[config.mk]
export PLATFORM = ihp-sg13g2
export DESIGN_NAME = hc190_sync_counter_flat
export DESIGN_NICKNAME = d
export VERILOG_FILES = /design/src/rtl/hc_pkg.sv /design/src/rtl/hc190_sync_counter_if.sv /design/src/rtl/hc190_sync_counter_mod_step.sv /design/src/rtl/hc190_sync_counter.sv /design/src/flat_wrapper.sv
export SDC_FILE = /design/constraint.sdc
export NUM_CORES = 1
export LEC_CHECK = 0
export ABC_CLOCK_PERIOD_IN_PS = 2350
export BUFFER_PORTS_ARGS = -buffer_cell sg13g2_buf_2
export CAP_MARGIN = 20
export CORE_AREA = 22 22 85 88
export DETAILED_ROUTE_END_ITERATION = 7
export DIE_AREA = 0 0 107 110
export GPL_TIMING_DRIVEN = 1
export PLACE_DENSITY_LB_ADDON = 0.08
export SETUP_SLACK_MARGIN = 0.05
export SLEW_MARGIN = 30
export SYNTH_ARGS = -nofsm -noshare
export SYNTH_HDL_FRONTEND = slang
export SYNTH_SLANG_ARGS = --single-unit
export TNS_END_PERCENT = 1
[constraint.sdc]
create_clock -name Clk -period 2.35 [get_ports Clk]
set_clock_uncertainty 0.05 [all_clocks]
set_input_delay 0.47 -clock Clk [delete_from_list [all_inputs] [get_ports Clk]]
set_output_delay 0.47 -clock Clk [all_outputs]
set_load 0.03 [all_outputs]
[src/rtl/hc_pkg.sv]
// Shared types and configuration helpers for the HC-series counter and flip-flop blocks.
package hc_pkg;

    typedef enum logic {
        HC_UP = 1'b0,
        HC_DN = 1'b1
    } hc_dir_e;

    localparam int unsigned HC_WIDTH_MIN = 2;
    localparam int unsigned HC_WIDTH_MAX = 16;

    // Terminal value when counting up: the last legal state before wrapping to zero.
    function automatic int unsigned hc_term_value(input int unsigned modulus);
        return modulus - 1;
    endfunction

    function automatic bit hc_cfg_ok(input int unsigned width, input int unsigned modulus);
        return (width >= HC_WIDTH_MIN) && (width <= HC_WIDTH_MAX) &&
               (modulus >= 2) && (modulus <= (32'd1 << width));
    endfunction

endpackage

[src/rtl/hc190_sync_counter_if.sv]
// Control, load-data and status bundle of the presettable up/down counter.
interface hc190_sync_counter_if #(
    parameter int unsigned WIDTH = 4
);
    logic             Load_N;
    logic             CtEn_N;
    logic             DnUp;
    logic [WIDTH-1:0] D;
    logic [WIDTH-1:0] Q;
    logic [WIDTH-1:0] Q_N;
    logic             MaxMin;
    logic             Rco_N;

    modport master (
        output Load_N, CtEn_N, DnUp, D,
        input  Q, Q_N, MaxMin, Rco_N
    );

    modport slave (
        input  Load_N, CtEn_N, DnUp, D,
        output Q, Q_N, MaxMin, Rco_N
    );
endinterface

[src/rtl/hc190_sync_counter_mod_step.sv]
// Combinational modulo step: next counter value and terminal-count flag for one direction.
module hc_mod_step
    import hc_pkg::*;
#(
    parameter int unsigned WIDTH   = 4,
    parameter int unsigned MODULUS = 10
) (
    input  logic [WIDTH-1:0] q,
    input  hc_dir_e          dir,
    output logic [WIDTH-1:0] q_next,
    output logic             is_term
);

    localparam logic [WIDTH-1:0] TERM = WIDTH'(hc_term_value(MODULUS));

    // Out-of-range values wrap to zero going up and decrement back into range going down.
    always_comb begin
        q_next  = q;
        is_term = 1'b0;
        if (dir == HC_DN) begin
            q_next  = (q == '0) ? TERM : q - WIDTH'(1);
            is_term = (q == '0);
        end else begin
            q_next  = (q >= TERM) ? '0 : q + WIDTH'(1);
            is_term = (q == TERM);
        end
    end

endmodule

[src/rtl/hc190_sync_counter.sv]
// Synchronous presettable up/down modulo counter (HC190/HC191 style) with cascade outputs.
// HC190_RCO_REG_EN: when defined, Rco_N is registered one cycle late instead of combinational.
module hc190_sync_counter
    import hc_pkg::*;
#(
    parameter int unsigned WIDTH   = 4,
    parameter int unsigned MODULUS = 10
) (
    input  logic                 Clk,
    input  logic                 R,
    hc190_sync_counter_if.slave  bus
);

    if (!hc_cfg_ok(WIDTH, MODULUS)) begin : g_bad_cfg
        $error("hc190_sync_counter: unsupported WIDTH/MODULUS combination");
    end

    logic [WIDTH-1:0] q_r;
    logic [WIDTH-1:0] q_next;
    logic             is_term;
    hc_dir_e          dir;

    assign dir = hc_dir_e'(bus.DnUp);

    hc_mod_step #(
        .WIDTH   (WIDTH),
        .MODULUS (MODULUS)
    ) u_step (
        .q       (q_r),
        .dir     (dir),
        .q_next  (q_next),
        .is_term (is_term)
    );

    // Reset beats load, load beats count.
    always_ff @(posedge Clk) begin
        if (!R) begin
            q_r <= '0;
        end else if (!bus.Load_N) begin
            q_r <= bus.D;
        end else if (!bus.CtEn_N) begin
            q_r <= q_next;
        end
    end

    assign bus.Q      = q_r;
    assign bus.Q_N    = ~q_r;
    assign bus.MaxMin = is_term;

`ifdef HC190_RCO_REG_EN
    logic rco_n_r;

    // Samples the carry condition at the edge, so the low pulse trails the terminal state by one cycle.
    always_ff @(posedge Clk) begin
        if (!R) begin
            rco_n_r <= 1'b1;
        end else begin
            rco_n_r <= ~(is_term & ~bus.CtEn_N);
        end
    end

    assign bus.Rco_N = rco_n_r;
`else
    assign bus.Rco_N = ~(is_term & ~bus.CtEn_N & R);
`endif

endmodule

[src/flat_wrapper.sv]
// flat-port wrapper written by rule: the top's interface ports become plain ports
module hc190_sync_counter_flat import hc_pkg::*;
#(
    parameter int unsigned WIDTH   = 4,
    parameter int unsigned MODULUS = 10
)
  (Clk, R, bus_Load_N, bus_CtEn_N, bus_DnUp, bus_D, bus_Q, bus_Q_N, bus_MaxMin, bus_Rco_N);
  hc190_sync_counter_if #(.WIDTH(WIDTH)) bus_i ();
  input  logic Clk;
  input  logic R;
  input wire logic [$bits(bus_i.Load_N)-1:0] bus_Load_N;
  input wire logic [$bits(bus_i.CtEn_N)-1:0] bus_CtEn_N;
  input wire logic [$bits(bus_i.DnUp)-1:0] bus_DnUp;
  input wire logic [$bits(bus_i.D)-1:0] bus_D;
  output wire logic [$bits(bus_i.Q)-1:0] bus_Q;
  output wire logic [$bits(bus_i.Q_N)-1:0] bus_Q_N;
  output wire logic [$bits(bus_i.MaxMin)-1:0] bus_MaxMin;
  output wire logic [$bits(bus_i.Rco_N)-1:0] bus_Rco_N;
  assign bus_i.Load_N = bus_Load_N;
  assign bus_i.CtEn_N = bus_CtEn_N;
  assign bus_i.DnUp = bus_DnUp;
  assign bus_i.D = bus_D;
  assign bus_Q = bus_i.Q;
  assign bus_Q_N = bus_i.Q_N;
  assign bus_MaxMin = bus_i.MaxMin;
  assign bus_Rco_N = bus_i.Rco_N;
  hc190_sync_counter #(.WIDTH(WIDTH), .MODULUS(MODULUS)) u_core (.Clk(Clk), .R(R), .bus(bus_i));
endmodule
# [Yosys cells after proc, flatten, opt, wreduce, memory -nomap -nowiden]
# Index checks and enable logic that the tools add are counted.
[word_totals] ff_bits=4 inputBits=9 out_inout_bits=10 word_cells=18
[op_classes] add_sub_neg=2 order_cmp=1 n_eq_ne=2 mux=6 bitwise=5 n_reduce_logical=1
[ops] operator="$mux W4" count=5
[ops] operator="$add A4 B1 Y4 const B" count=1
[ops] operator="$eq A4 B4 Y1 const B" count=1
[ops] operator="$ge A4 B4 Y1 const B" count=1
[ops] operator="$logic_not A4 Y1" count=1
[ops] operator="$not A4 Y4" count=1
[ops] operator="$sub A4 B1 Y4 const B" count=1
[ops] operator="$and A1 B1 Y1" count=2
[ops] operator="$ne A2 B2 Y1 const B" count=1
[ops] operator="$not A1 Y1" count=2
[ops] operator="$mux W1" count=1

# [Logic depth before layout (Yosys ltp)]
# Gate-level depths: netlist (run 1).
[logic_depth] word_depth=5 mapped_depth=4

# [Hierarchy]
# From an unflattened synthesis (run 1), not the netlist that was laid out.
[hier_totals] hier_cells=60 hier_area_um2=805.5
[by_module_without_submodules] module="hc190_sync_counter" instances=1 cells_per_inst=27 area_each_um2=450.0 seq_area_each_um2=196.0
[by_module_without_submodules] module="hc_mod_step" instances=1 cells_per_inst=33 area_each_um2=355.5 seq_area_each_um2=0.0

# [Worst setup path before layout (run 1)]
# Ideal clock, no wire load.
[synth_timing] path_type="in2out" startpoint="input bus_DnUp" endpoint="output bus_Rco_N" arrival_ps=1119 setup_slack_ps=711 cell_stages=4 cell_sequence="nand2b_1 > mux2_1 > nor2b_2 > nand3_1"
[synth_between] elab_chain_cells=4
[synth_lines] element="from (decl)" line="flat_wrapper.sv:13" rtl="input wire logic [$bits(bus_i.DnUp)-1:0] bus_DnUp;"
[synth_lines] element="$mux W1" line="hc190_sync_counter_mod_step.sv:20" rtl="if (dir == HC_DN) begin"
[synth_lines] element="named net bus_MaxMin" line="flat_wrapper.sv:17" rtl="output wire logic [$bits(bus_i.MaxMin)-1:0] bus_MaxMin;"
[synth_lines] element="$and A1 B1 Y1 (2 in series)" line="hc190_sync_counter.sv:64" rtl="assign bus.Rco_N = ~(is_term & ~bus.CtEn_N & R);"
[synth_lines] element="$not A1 Y1" line="hc190_sync_counter.sv:64"
[synth_lines] element="to (decl)" line="flat_wrapper.sv:18" rtl="output wire logic [$bits(bus_i.Rco_N)-1:0] bus_Rco_N;"
# The timed path passes the listed nets, and every way through them passes these cells.

# [Worst setup path in the final report (run 1)]
[layout_timing] startpoint="input bus_DnUp" endpoint="output bus_Rco_N"
[layout_between] elab_chain_cells=4
[layout_lines] element="$mux W1" line="hc190_sync_counter_mod_step.sv:20"
[layout_lines] element="$and A1 B1 Y1 (2 in series)" line="hc190_sync_counter.sv:64"
[layout_lines] element="$not A1 Y1" line="hc190_sync_counter.sv:64"
# No other way between the ends.

==> impl_summary.md, run 1 <==
Timing
The number of hold violations in the final report is 0. The worst path setup slack after routing is 0.7076 ns. The number of pins exceeding their max-slew limit in the final report is 0.

Setup violations remaining at the end of the flow were counted as 0. Timing would allow up to 608.9 MHz. Counting I/O delays and the setup requirement, the final critical path takes 1.642 ns. Measured against its own limit, the worst slew margin works out to 93.47%.

For the final routed database, the setup TNS stands at 0 ns. The slew at the pin with the worst max-slew slack is 0.1637 ns. The post-route worst hold slack is 0.3911 ns. In the finished design, the share of the clock period the worst path needs comes to 69.89%. The number of max-fanout violations in the final report is 0. Setup repair after global routing left no endpoint under its margin.

Power
The analysis attributes to cell leakage a power of 0.1945 uW. The worst-case IR drop observed on VDD is 0.0002681 V. The ratio of total power to cell area is 231.1 nW/um2.

Worst hold path
The path class of the tightest hold or removal check is flip-flop to flip-flop. Along the worst hold path, the cell count comes to 4.

Placement
The congestion estimate from routability-driven global placement came to 0.5125. The number of instances in the placed design is 77. In this run the tool buffered the top-level ports with 18 buffer cells.

The HPWL after detailed placement is 1648 um. The worst setup slack before clock tree synthesis is 0.7112 ns.

Cells and area
Excluding fillers, the count of instances in the completed layout stands at 80. The flip-flop count of the largest register after layout is 4. The number of diodes is 0.

The share of final-layout standard cells stronger than drive strength 1 is 31.25%. At the end of the flow, the number of nets in the layout was 91. Fill cells in the final layout number 312.

The layout overhead on the synthesized area is 33.33%.

Critical path
The type of destination of the critical path is an output port. Along the worst path, the maximum fanout reaches 8. The critical path start-end classification is primary input to output port. STA classifies the critical path startpoint as a primary input.

STA puts the critical path data required time at 1.83 ns. The critical path arrival is 1.12 ns. Measured in cells, the most critical reg-to-reg path has a length of 5.

Route
After detailed routing, the total wire length is 1957 um. After detailed routing, the number of remaining DRC violations is 0. In this run the remaining antenna-violating nets after routing total 0.

The routed via count divided by cell count is 5.425. The first-pass iteration count of the detailed router is 3. The detailed router finished its first iteration with 12 violations.

The routed wirelength normalized by instance count is 24.46 um. Across all layers, the routed design uses 434 vias.

Yosys
After synthesis, the mean cell area works out to 12.60 um2. The synthesized design contains 4 register bits. The netlist area before placement is 680.4 um2. The post-synthesis sequential area ratio is 28.80%. The post-synthesis cell count is 54. The number of distinct library cells after synthesis is 23. The Yosys warning count is 1.

Global routing
The overall routing resource usage is 2.471%. The via count of the first global-routing pass is 490. The first global-routing pass estimated 3038 um of wire.

The maximum number of pins on one net before global-route repair is 9. The number of antenna violations at the first check in global routing is 0. Summed over all layers, the global routing overflow is 0.

Floorplan
The die footprint is 11770 um2. The number of standard-cell rows in the floorplan is 17. The count of boundary I/O pins is 19. The region available for standard cell placement spans 4041 um2. The die width is 107 um.

The well tap count is 0. The die height is 110 um. Once the floorplan was initialized, standard cells occupied 16.84% of the core.

Clock tree
Clock-pin slew was measured on the worst setup and hold paths at 0.03 ns. The tree is rooted in a sg13g2_buf_2. Post-CTS timing repair inserted 0 buffers for setup. The number of buffers inserted by hold repair at cts is 0. The tree built by TritonCTS fans out to 4 sinks. The count of cells resized by post-cts repair is 0. For the worst-skew pair, the clock arrives at the later sink with an insertion delay of 0.14 ns. TritonCTS built the clock tree.

In this run the deepest clock path goes through 2 buffers. In this run the number of H-tree levels came out at 1. The total clock buffers created by CTS is 3.

Flow run
The reported max-cap violation count is 0.

Status
The flow ran to the end, and the final reports show no timing, DRC or antenna violations.
stage by stage:
stage | instance area [um2] | utilization, % | power (uW)
after floorplan | 702.2 | - | 143.3
after global placement | 880.0 | 21.78 | 171.0
after detailed placement | 880.0 | 21.78 | 169.8
after CTS | 907.2 | 22.45 | 212.9
after global routing | 907.2 | 22.45 | 222.2
final | 907.2 | 22.45 | 209.7
cells in the mapped netlist:
master	instances	share of area, %
sg13g2_nand3_1	4	5.3
sg13g2_and4_1	1	2.1
sg13g2_o21ai_1	7	9.3
sg13g2_nor3_1	2	2.7
sg13g2_inv_1	7	5.6
sg13g2_and3_1	1	1.9
sg13g2_nor2_1	3	3.2
sg13g2_nor3_2	1	2.4
sg13g2_a21oi_2	1	2.1
sg13g2_a221oi_1	2	4.3
sg13g2_mux2_1	1	2.7
sg13g2_a22oi_1	1	1.6
sg13g2_xor2_1	1	2.1
sg13g2_nor2b_2	1	1.9
sg13g2_or4_1	1	2.1
sg13g2_nor4_2	1	3.2
sg13g2_dfrbpq_1	4	29
sg13g2_a21oi_1	2	2.7
sg13g2_nand2b_1	3	4.0
sg13g2_or2_1	4	5.3
sg13g2_nor2b_1	1	1.3
sg13g2_tiehi	1	1.1
sg13g2_nand2_1	4	4.3
cells in the final DEF (no fill, tap or decap), types with 2 or more instances in the layout:
cell,instances
sg13g2_buf_2,21
sg13g2_a21oi_1,2
sg13g2_dfrbpq_1,4
sg13g2_or2_1,4
sg13g2_nand2b_1,3
sg13g2_buf_1,2
sg13g2_o21ai_1,7
sg13g2_a221oi_1,2
sg13g2_tiehi,4
sg13g2_nand3_1,4
sg13g2_inv_1,7
sg13g2_nor3_1,2
sg13g2_nor2_1,3
sg13g2_nand2_1,4
power by group:
part | internal [uW] | switching (uW)
logic | 25.6 | 38.8
registers | 98.3 | 5.05
clock network | 24.9 | 16.8
path summary, 6_finish.rpt:
path	start	end	slack, ns
setup / recovery	bus_DnUp	bus_Rco_N	0.71
hold / removal	u_core.bus.Q[3]$_SDFFE_PN0P_	u_core.bus.Q[3]$_SDFFE_PN0P_	0.39
setup reg to reg	u_core.bus.Q[0]$_SDFFE_PN0P_	u_core.bus.Q[2]$_SDFFE_PN0P_	1.37
hold reg to reg	u_core.bus.Q[3]$_SDFFE_PN0P_	u_core.bus.Q[3]$_SDFFE_PN0P_	0.39
per-layer routing:
layer / up-vias / routed length, um / track usage, %
Metal2: 195 / 953 / 5.351
Metal4: 0 / 0 / 0
Metal3: 0 / 1004 / 4.586
Metal5: - / 0 / 0
Metal1: 239 / - / -
cell type report:
| class | instances | area (um2) | area share (%) |
|---|---|---|---|
| clock buffer | 3 | 27.22 | 3.000 |
| timing repair buffer | 20 | 177.8 | 19.60 |
| multi-input combinational | 42 | 439.1 | 48.40 |
| sequential | 4 | 196.0 | 21.60 |
| tie | 4 | 29.03 | 3.200 |
| inverter | 7 | 38.10 | 4.200 |
critical path, stage by stage:
cell and delay [ns]:
sg13g2_buf_2 0.09, sg13g2_nand2b_1 0.13, sg13g2_mux2_1 0.15, sg13g2_nor2b_2 0.06, sg13g2_nand3_1 0.09, sg13g2_buf_2 0.13
cells by family (layout without fill, tap and decap cells):
family / Yosys count / in the layout / share of synthesized area (%)
simple gates: 27 / 27 / 39.74
mux: 1 / 1 / 2.667
other cells: 1 / 4 / 1.067
xor+xnor: 1 / 1 / 2.133
compound gates: 13 / 13 / 20.00
flops: 4 / 4 / 28.80
buf+inv: 7 / 30 / 5.600
Note: power is estimated with default switching activity, not from simulation.
==> run 2, diff against run 1 <==
--- a/config.mk
+++ b/config.mk
@@ -5,7 +5,7 @@
 export SDC_FILE = /design/constraint.sdc
 export NUM_CORES = 1
 export LEC_CHECK = 0
-export ABC_CLOCK_PERIOD_IN_PS = 2350
+export ABC_CLOCK_PERIOD_IN_PS = 1600
 export BUFFER_PORTS_ARGS = -buffer_cell sg13g2_buf_2
 export CAP_MARGIN = 20
 export CORE_AREA = 22 22 85 88
==> constraint.sdc (replaced) <==
create_clock -name Clk -period 1.6 [get_ports Clk]
set_clock_uncertainty 0.05 [all_clocks]
set_input_delay 0.32 -clock Clk [delete_from_list [all_inputs] [get_ports Clk]]
set_output_delay 0.32 -clock Clk [all_outputs]
set_load 0.03 [all_outputs]
==> run 2 against run 1 <==
  * Wire length decreased by 0.31%
  * Clock power up 43%
  * Global-route usage about the same
  * Sequential power rose by 48%
  * Sequential share of layout area unchanged
  * Final area is the same
  * Combinational power is 47% higher
  * Final cell count unchanged
  * Non-clock buffer count did not move
  * Core utilization is the same
==> impl_summary.md, run 2 (synthesized netlist as in run 1, its figures left out) <==
Global routing
The sum of overflow across all layers after global routing is 0. The first global-routing pass estimated 3088 um of wire. The routing usage on Metal4 is 0%. The maximum number of pins on one net before global-route repair is 9. Across every metal layer, demand over resource in global routing totals 2.498%. The number of antenna violations at the first check in global routing is 0. The layer flagged by global routing as most heavily used is Metal2.

The via count of the first global-routing pass is 504. The Metal3 track utilization from global routing is 4.745%. The Metal2 demand-to-capacity share in global routing is 5.270%.

Critical path
The worst endpoint required time is 1.23 ns. The type of origin of the critical path is a primary input. The worst setup path is captured at an output port. Data arrives at the worst endpoint at 0.95 ns. The highest net fanout along the worst path is 8. Traced cell by cell, the critical path runs through buf_2 > nand2b_1 > mux2_1 > nor2b_2 > nand3_1 > buf_2. The cell family contributing the most delay on the critical path is simple AND/OR/NAND/NOR gates. For this design, the slowest cell found on the critical path is sg13g2_mux2_1.

The buffer and inverter count on the worst path is 2. In this design, the stage delay of the slowest critical-path cell is 0.14 ns. Counting stages on the worst path, the most repeated cell is sg13g2_buf_2. The critical path start-end classification is primary input to output port.

Cells and area
The share of final-layout standard cells stronger than drive strength 1 is 31.25%. The filler cell count is 304. Leaving out fill and tap cells, the most frequent cell in the layout is sg13g2_buf_2.

Summing all non-filler instances in the final layout gives an area of 907.2 um2. The total area of sequential cells is 196.0 um2. The top cell types in the final layout, fill and taps aside, are sg13g2_buf_2 (21), sg13g2_inv_1 (7), sg13g2_o21ai_1 (7).

In the final design database the tool counted 91 nets. The number of diodes is 0. The layout overhead on the synthesized area is 33.33%.

Summing all multi-input logic gate instances after layout gives 439.1 um2. The flip-flop count of the largest register after layout is 4.

Placement
The cell area after placement is 880.0 um2. The HPWL after detailed placement is 1677 um. At the end of routability-driven placement, the weighted congestion stood at 0.5123.

The port buffer count is 18.

Clock tree
The number of buffers inserted by post-CTS setup repair is 0. The number of sinks handled by clock tree synthesis is 4. The clock latency at the later pin of the worst-skew pair is 0.13 ns. The total clock buffers created by CTS is 3. The clock passes through at most 2 buffers.

Buffers inserted to repair hold after CTS numbered 0. After clock tree synthesis, the repair step resized 0 gates. The total number of H-tree levels is 1. The root buffer cell is sg13g2_buf_2.

The clock-pin slew on the worst setup and hold paths is 0.03 ns. The CTS tree is done.

Route
The post-detailed-route count of antenna-violating nets is 0. The first-pass iteration count of the detailed router is 2. The overall routed net length is 1951 um. The count of routing violations after the opening detailed-route iteration is 15. Using the TritonRoute via totals, the vias-per-cell ratio works out to 5.188. Dividing the detail-routed wire length by the instance count gives 24.39 um.

The detailed-route DRC error count is 0. For this block, the via count after detailed routing is 415.

Floorplan
For this floorplan the total number of well-tap instances is 0. The initial cell density of the core is 16.84%. The die covers 11770 um2. The number of standard-cell rows in the floorplan is 17.

The die is 110 um tall. Measured along the x axis, the die boundary spans 107 um. The area of the core is 4041 um2.

19 I/O pins were placed.

Timing
The minimum period implied by the final worst setup slack is 1.315 ns. The worst path uses 82.19% of the clock period. The number of max-fanout violations in the final report came to 0.

Setup repair after global routing left no endpoint under its margin. The number of hold violations in the final report is 0. The headroom to the max-slew limit is 93.53%. The final sum of negative setup slack is 0 ns.

Setup violations remaining at the end of the flow were counted as 0. The number of pins exceeding their max-slew limit in the final report was 0. Static timing analysis puts the maximum clock frequency at 760.4 MHz. For the pin with the worst max-slew slack, the measured transition is 0.1623 ns.

Power
The peak supply drop is 0.0007431 V. The leakage power is 0.1957 uW. Dividing total power by cell area gives a power density of 337.8 nW/um2.

Flow run
Across the run, the number of max-cap violations was 0.

Status
The run finished with clean final reports.

Worst hold path
The min-delay analysis places its worst path in the category primary input to flip-flop.
[run 2: cell counts in the layout (fill, tap and decap cells not counted)]
No cell type changed its count.
[run 2: layer usage]
layer	vias up	wire length [um]	part of all wire, %
Metal1	239	-	-
Metal2	176	931	48
Metal3	0	1020	52
Metal4	0	0	0
Metal5	-	0	0
[run 2: worst reg2reg max path, stage by stage, from the launching register on]
cell             delay, ns
sg13g2_dfrbpq_1       0.21
sg13g2_buf_1          0.18
sg13g2_or2_1          0.12
sg13g2_o21ai_1        0.06
sg13g2_a221oi_1       0.19
sg13g2_o21ai_1        0.09
[run 2: final cells by class]
class                      instances  area share [%]
sequential                         4           21.60
inverter                           7           4.200
clock buffer                       3           3.000
multi-input combinational         42           48.40
tie                                4           3.200
timing repair buffer              20           19.60
[run 2: through the flow]
step	total power, uW	std cells	setup slack (ns)	hold slack [ns]	utilization (%)
4_1_cts	311.9	80	0.2868	0.3151	22.45
3_5_place_dp	249.9	77	0.2879	0.4566	21.78
5_1_grt	327.8	80	0.2199	0.3175	22.45
6_report	306.4	80	0.2850	0.3140	22.45
2_1_floorplan	210.5	57	0.1467	0.3408	-
3_3_place_gp	251.2	77	0.3025	0.4509	21.78
[run 2: path summary, 6_finish.rpt]
kind,from,to,slack [ns],cells after the start
setup reg to reg,u_core.bus.Q[3]$_SDFFE_PN0P_,u_core.bus.Q[3]$_SDFFE_PN0P_,0.57,5
setup / recovery,bus_DnUp,bus_Rco_N,0.28,6
hold reg to reg,u_core.bus.Q[2]$_SDFFE_PN0P_,u_core.bus.Q[2]$_SDFFE_PN0P_,0.44,2
hold / removal,bus_D[3],u_core.bus.Q[3]$_SDFFE_PN0P_,0.31,3
[run 2: power by group]
part	total, uW	switching (uW)	internal, uW
clock	59.9	23.2	36.5
combinational	94.9	57.3	37.6
sequential	152	7.25	144
==> run 3, diff against run 2 <==
--- a/config.mk
+++ b/config.mk
@@ -5,7 +5,8 @@
 export SDC_FILE = /design/constraint.sdc
 export NUM_CORES = 1
 export LEC_CHECK = 0
-export ABC_CLOCK_PERIOD_IN_PS = 1600
+export ABC_AREA = 1
+export ABC_CLOCK_PERIOD_IN_PS = 1100
 export BUFFER_PORTS_ARGS = -buffer_cell sg13g2_buf_2
 export CAP_MARGIN = 20
 export CORE_AREA = 22 22 85 88
==> constraint.sdc (replaced) <==
create_clock -name Clk -period 1.1 [get_ports Clk]
set_clock_uncertainty 0.05 [all_clocks]
set_input_delay 0.22 -clock Clk [delete_from_list [all_inputs] [get_ports Clk]]
set_output_delay 0.22 -clock Clk [all_outputs]
set_load 0.03 [all_outputs]
==> run 3 against run 2 <==
  * The run now ends with setup timing unresolved
  * Largest power group unchanged
  * Flip-flop and latch count unchanged
  * Via count up 13%
  * Global-route usage up 0.072 points
  * Register-to-register slack worse by 0.52 ns
  * Largest cell class unchanged
==> impl_summary.md, run 3 <==
Cells and area
Measured on the finished design, the core utilization comes to 24.97%. After the last flow step, the layout net total stands at 111. The layout overhead on the synthesized area is 55.74%. In the final layout, the share of cells above drive strength 1 is 31.00%. Leaving out fill and tap cells, the most frequent cell in the layout is sg13g2_buf_2.

The number of diodes is 0. The flip-flop count of the largest register after layout is 4. The post-route standard cell area excluding fillers is 1009 um2. The library cells used most frequently in the layout, excluding fill and tap cells, are sg13g2_buf_2 (20), sg13g2_buf_1 (16), sg13g2_nand2_1 (15), sg13g2_nor2_1 (8).

Global routing
For this run the aggregate overflow at the end of global routing stands at 0. The overall routing resource usage is 2.570%. The number of antenna violations at the first check in global routing is 0. The via count of the first global-routing pass is 490. The first-pass GRT wire length is 3124 um. The maximum number of pins on one net before global-route repair is 8.

Timing
The number of max-fanout violations in the final report came to 0. Setup violations remaining at the end of the flow were counted as 2. At the pin with the least slew margin, the transition time is 0.1262 ns. The number of pins exceeding their max-slew limit in the final report was 0.

Subtracting the final worst setup slack from the clock period gives 1.164 ns. The number of hold violations in the final report is 0. The worst path setup slack after routing is -0.06356 ns. The post-route worst hold slack is 0.2369 ns.

The worst pin sits at a relative slew slack of 94.97%. Setup repair after global routing could not meet its margin everywhere. The post-route fraction of the period consumed by the critical path is 105.8%. Adding up every negative setup slack in the final design gives -0.09344 ns. The highest achievable clock rate is 859.4 MHz.

Power
The ratio of total power to cell area is 459.3 nW/um2. The leakage power is 0.1911 uW. The peak supply drop is 0.003784 V. The overall power after layout is 463.4 uW.

Yosys
The most common cell in the synthesized netlist is sg13g2_nand2_1. After synthesis the netlist holds a flip-flop and latch count of 4. By area the synthesized netlist is led by sg13g2_dfrbpq_1 (30%), sg13g2_nand2_1 (17%), sg13g2_nor2_1 (9.0%), sg13g2_nand3_1 (7.0%), sg13g2_inv_1 (5.9%). In the synthesized netlist, the cells that appear most often are sg13g2_nand2_1 (15), sg13g2_nor2_1 (8), sg13g2_inv_1 (7), sg13g2_nand3_1 (5).

After synthesis, the mean cell area works out to 10.80 um2. The area share of the largest cell type after synthesis is 30.26%. The post-synthesis cell count is 60. For this run, the number of Yosys warnings is 1. The biggest area contributor in the post-synthesis netlist is sg13g2_dfrbpq_1. The main flop type after synthesis is sg13g2_dfrbpq_1. The number of distinct library cells after synthesis is 17. The netlist area before placement is 647.7 um2.

The post-synthesis sequential area ratio is 30.26%.

Floorplan
The floorplan step set the die width to 107 um. The area of the core is 4041 um2. The initial cell density of the core is 16.03%. The well tap count is 0.

The floorplan has 17 rows. The die covers 11770 um2. 19 I/O pins were placed.

The die height is 110 um.

Route
The routed wirelength normalized by instance count is 20.44 um. Summed over all layers, the routed wires come to 2044 um. In this run, the number of DRC markers left after iteration 0 of detailed routing was 20. The post-detailed-route count of antenna-violating nets is 0. The routed via count divided by cell count is 4.680. The detailed-route DRC error count is 0. The first-pass iteration count of the detailed router is 4. The routed layout has 468 vias.

Critical path
The number of cells on the worst reg-to-reg path is 11. The reg-to-reg setup timing slack is 0.05 ns. The largest single stage delay on the critical path is 0.19 ns. Following the worst setup path forward leads to its endpoint at bus_Rco_N. For the worst setup path, the data required time is 0.83 ns. Tracing the worst setup path back leads to its startpoint at u_core.bus.Q[1]$_SDFFE_PN0P_. The reg-to-reg endpoint is u_core.bus.Q[1]$_SDFFE_PN0P_.

The worst setup path is of the flip-flop to output port kind. Walking the worst path, the cells encountered are buf_1 > inv_2 > nand4_1 > nand2_1 > and2_2 > nand3b_1 > buf_2. In this run the critical register-to-register path is launched from u_core.bus.Q[1]$_SDFFE_PN0P_. The highest net fanout along the worst path is 4. The slowest stage of the critical path belongs to the cell sg13g2_dfrbpq_2. The type of origin of the critical path is a flip-flop.

The critical path arrival is 0.89 ns. The type of destination of the critical path is an output port.

Status
The checks that failed: setup timing. The run finished, with violations left.

Placement
The cell area after placement is 872.7 um2. The HPWL after detailed placement is 1671 um. The port buffer count is 18.

Routability-driven placement finished with a final weighted congestion of 0.4872.

Clock tree
The root buffer cell is sg13g2_buf_2. The CTS tree is done. Clock tree synthesis inserted a total of 3 buffers. The maximum count of clock buffers along a single path is 2. The total number of H-tree levels is 1. The number of buffers inserted by hold repair at cts is 0. The clock-pin slew on the worst setup and hold paths is 0.03 ns. The clock net in this run drives a total of 4 sinks. The clock latency at the later pin of the worst-skew pair is 0.13 ns.

Flow run
The reported max-cap violation count is 0.

Worst hold path
The path type of the worst min-delay path is primary input to flip-flop.
-- run 3: area by class of cell --
type	count	area, um2
Inverter	8	56.25
Multi-Input combinational cell	47	399.2
Sequential cell	4	203.2
Clock buffer	3	27.22
Timing Repair Buffer	34	293.9
Tie cell	4	29.03
Fill cell	298	3032
-- run 3: cell families after synthesis --
family | count (synthesis) | share of synthesized area [%]
buffers and inverters | 8 | 7.004
and+or+nand+nor | 38 | 48.47
other | 1 | 1.121
AOI/OAI and AO/OA | 9 | 13.16
DFF | 4 | 30.26
-- run 3: timing repair --
action	in CTS	in global routing
gates resized for setup	2	0
setup buffers	10	4
pin swaps	5	3
endpoints found under the setup margin	2	5
-- run 3: per-stage QoR --
| step | std cells | setup WS [ns] |
|---|---|---|
| CTS | 97 | -0.05663 |
| floorplan | 63 | -0.04888 |
| global placement | 84 | 0.06964 |
| detailed placement | 84 | 0.08125 |
| global route | 100 | -0.1121 |
| finish | 100 | -0.06356 |
-- run 3: worst min-delay path by stage --
| stage | start | endpoint | slack, ns | cells past startpoint |
|---|---|---|---|---|
| 6_report | R | u_core.bus.Q[2]$_SDFFE_PN0P_ | 0.24 | 3 |
| 5_1_grt | R | u_core.bus.Q[0]$_SDFFE_PN0P_ | 0.26 | 3 |
| 4_1_cts | R | u_core.bus.Q[2]$_SDFFE_PN0P_ | 0.25 | 3 |
| 3_5_place_dp | u_core.bus.Q[2]$_SDFFE_PN0P_ | u_core.bus.Q[2]$_SDFFE_PN0P_ | 0.29 | 2 |
| 3_3_place_gp | u_core.bus.Q[2]$_SDFFE_PN0P_ | u_core.bus.Q[2]$_SDFFE_PN0P_ | 0.29 | 2 |
| 2_1_floorplan | R | u_core.bus.Q[0]$_SDFFE_PN0P_ | 0.27 | 2 |
-- run 3: critical path: cells and delay by family (launching register included) --
kind / cells / cell delay [ns]
DFF: 1 / 0.19
and+or+nand+nor: 4 / 0.32
buffers and inverters: 3 / 0.22
-- run 3: report_power, final --
| group | internal, uW | switching, uW |
|---|---|---|
| Clock | 53.1 | 35.0 |
| Sequential | 213 | 8.25 |
| Combinational | 65.0 | 88.7 |
| Total | 331 | 132 |
-- run 3: metal layers --
metal	wire (um)	up-vias	GRT usage (%)	share of wire (%)
Metal1	-	271	-	-
Metal2	1239	195	7.108	61
Metal3	796	2	3.567	39
Metal4	8	0	0	0.39
Metal5	0	-	0	0
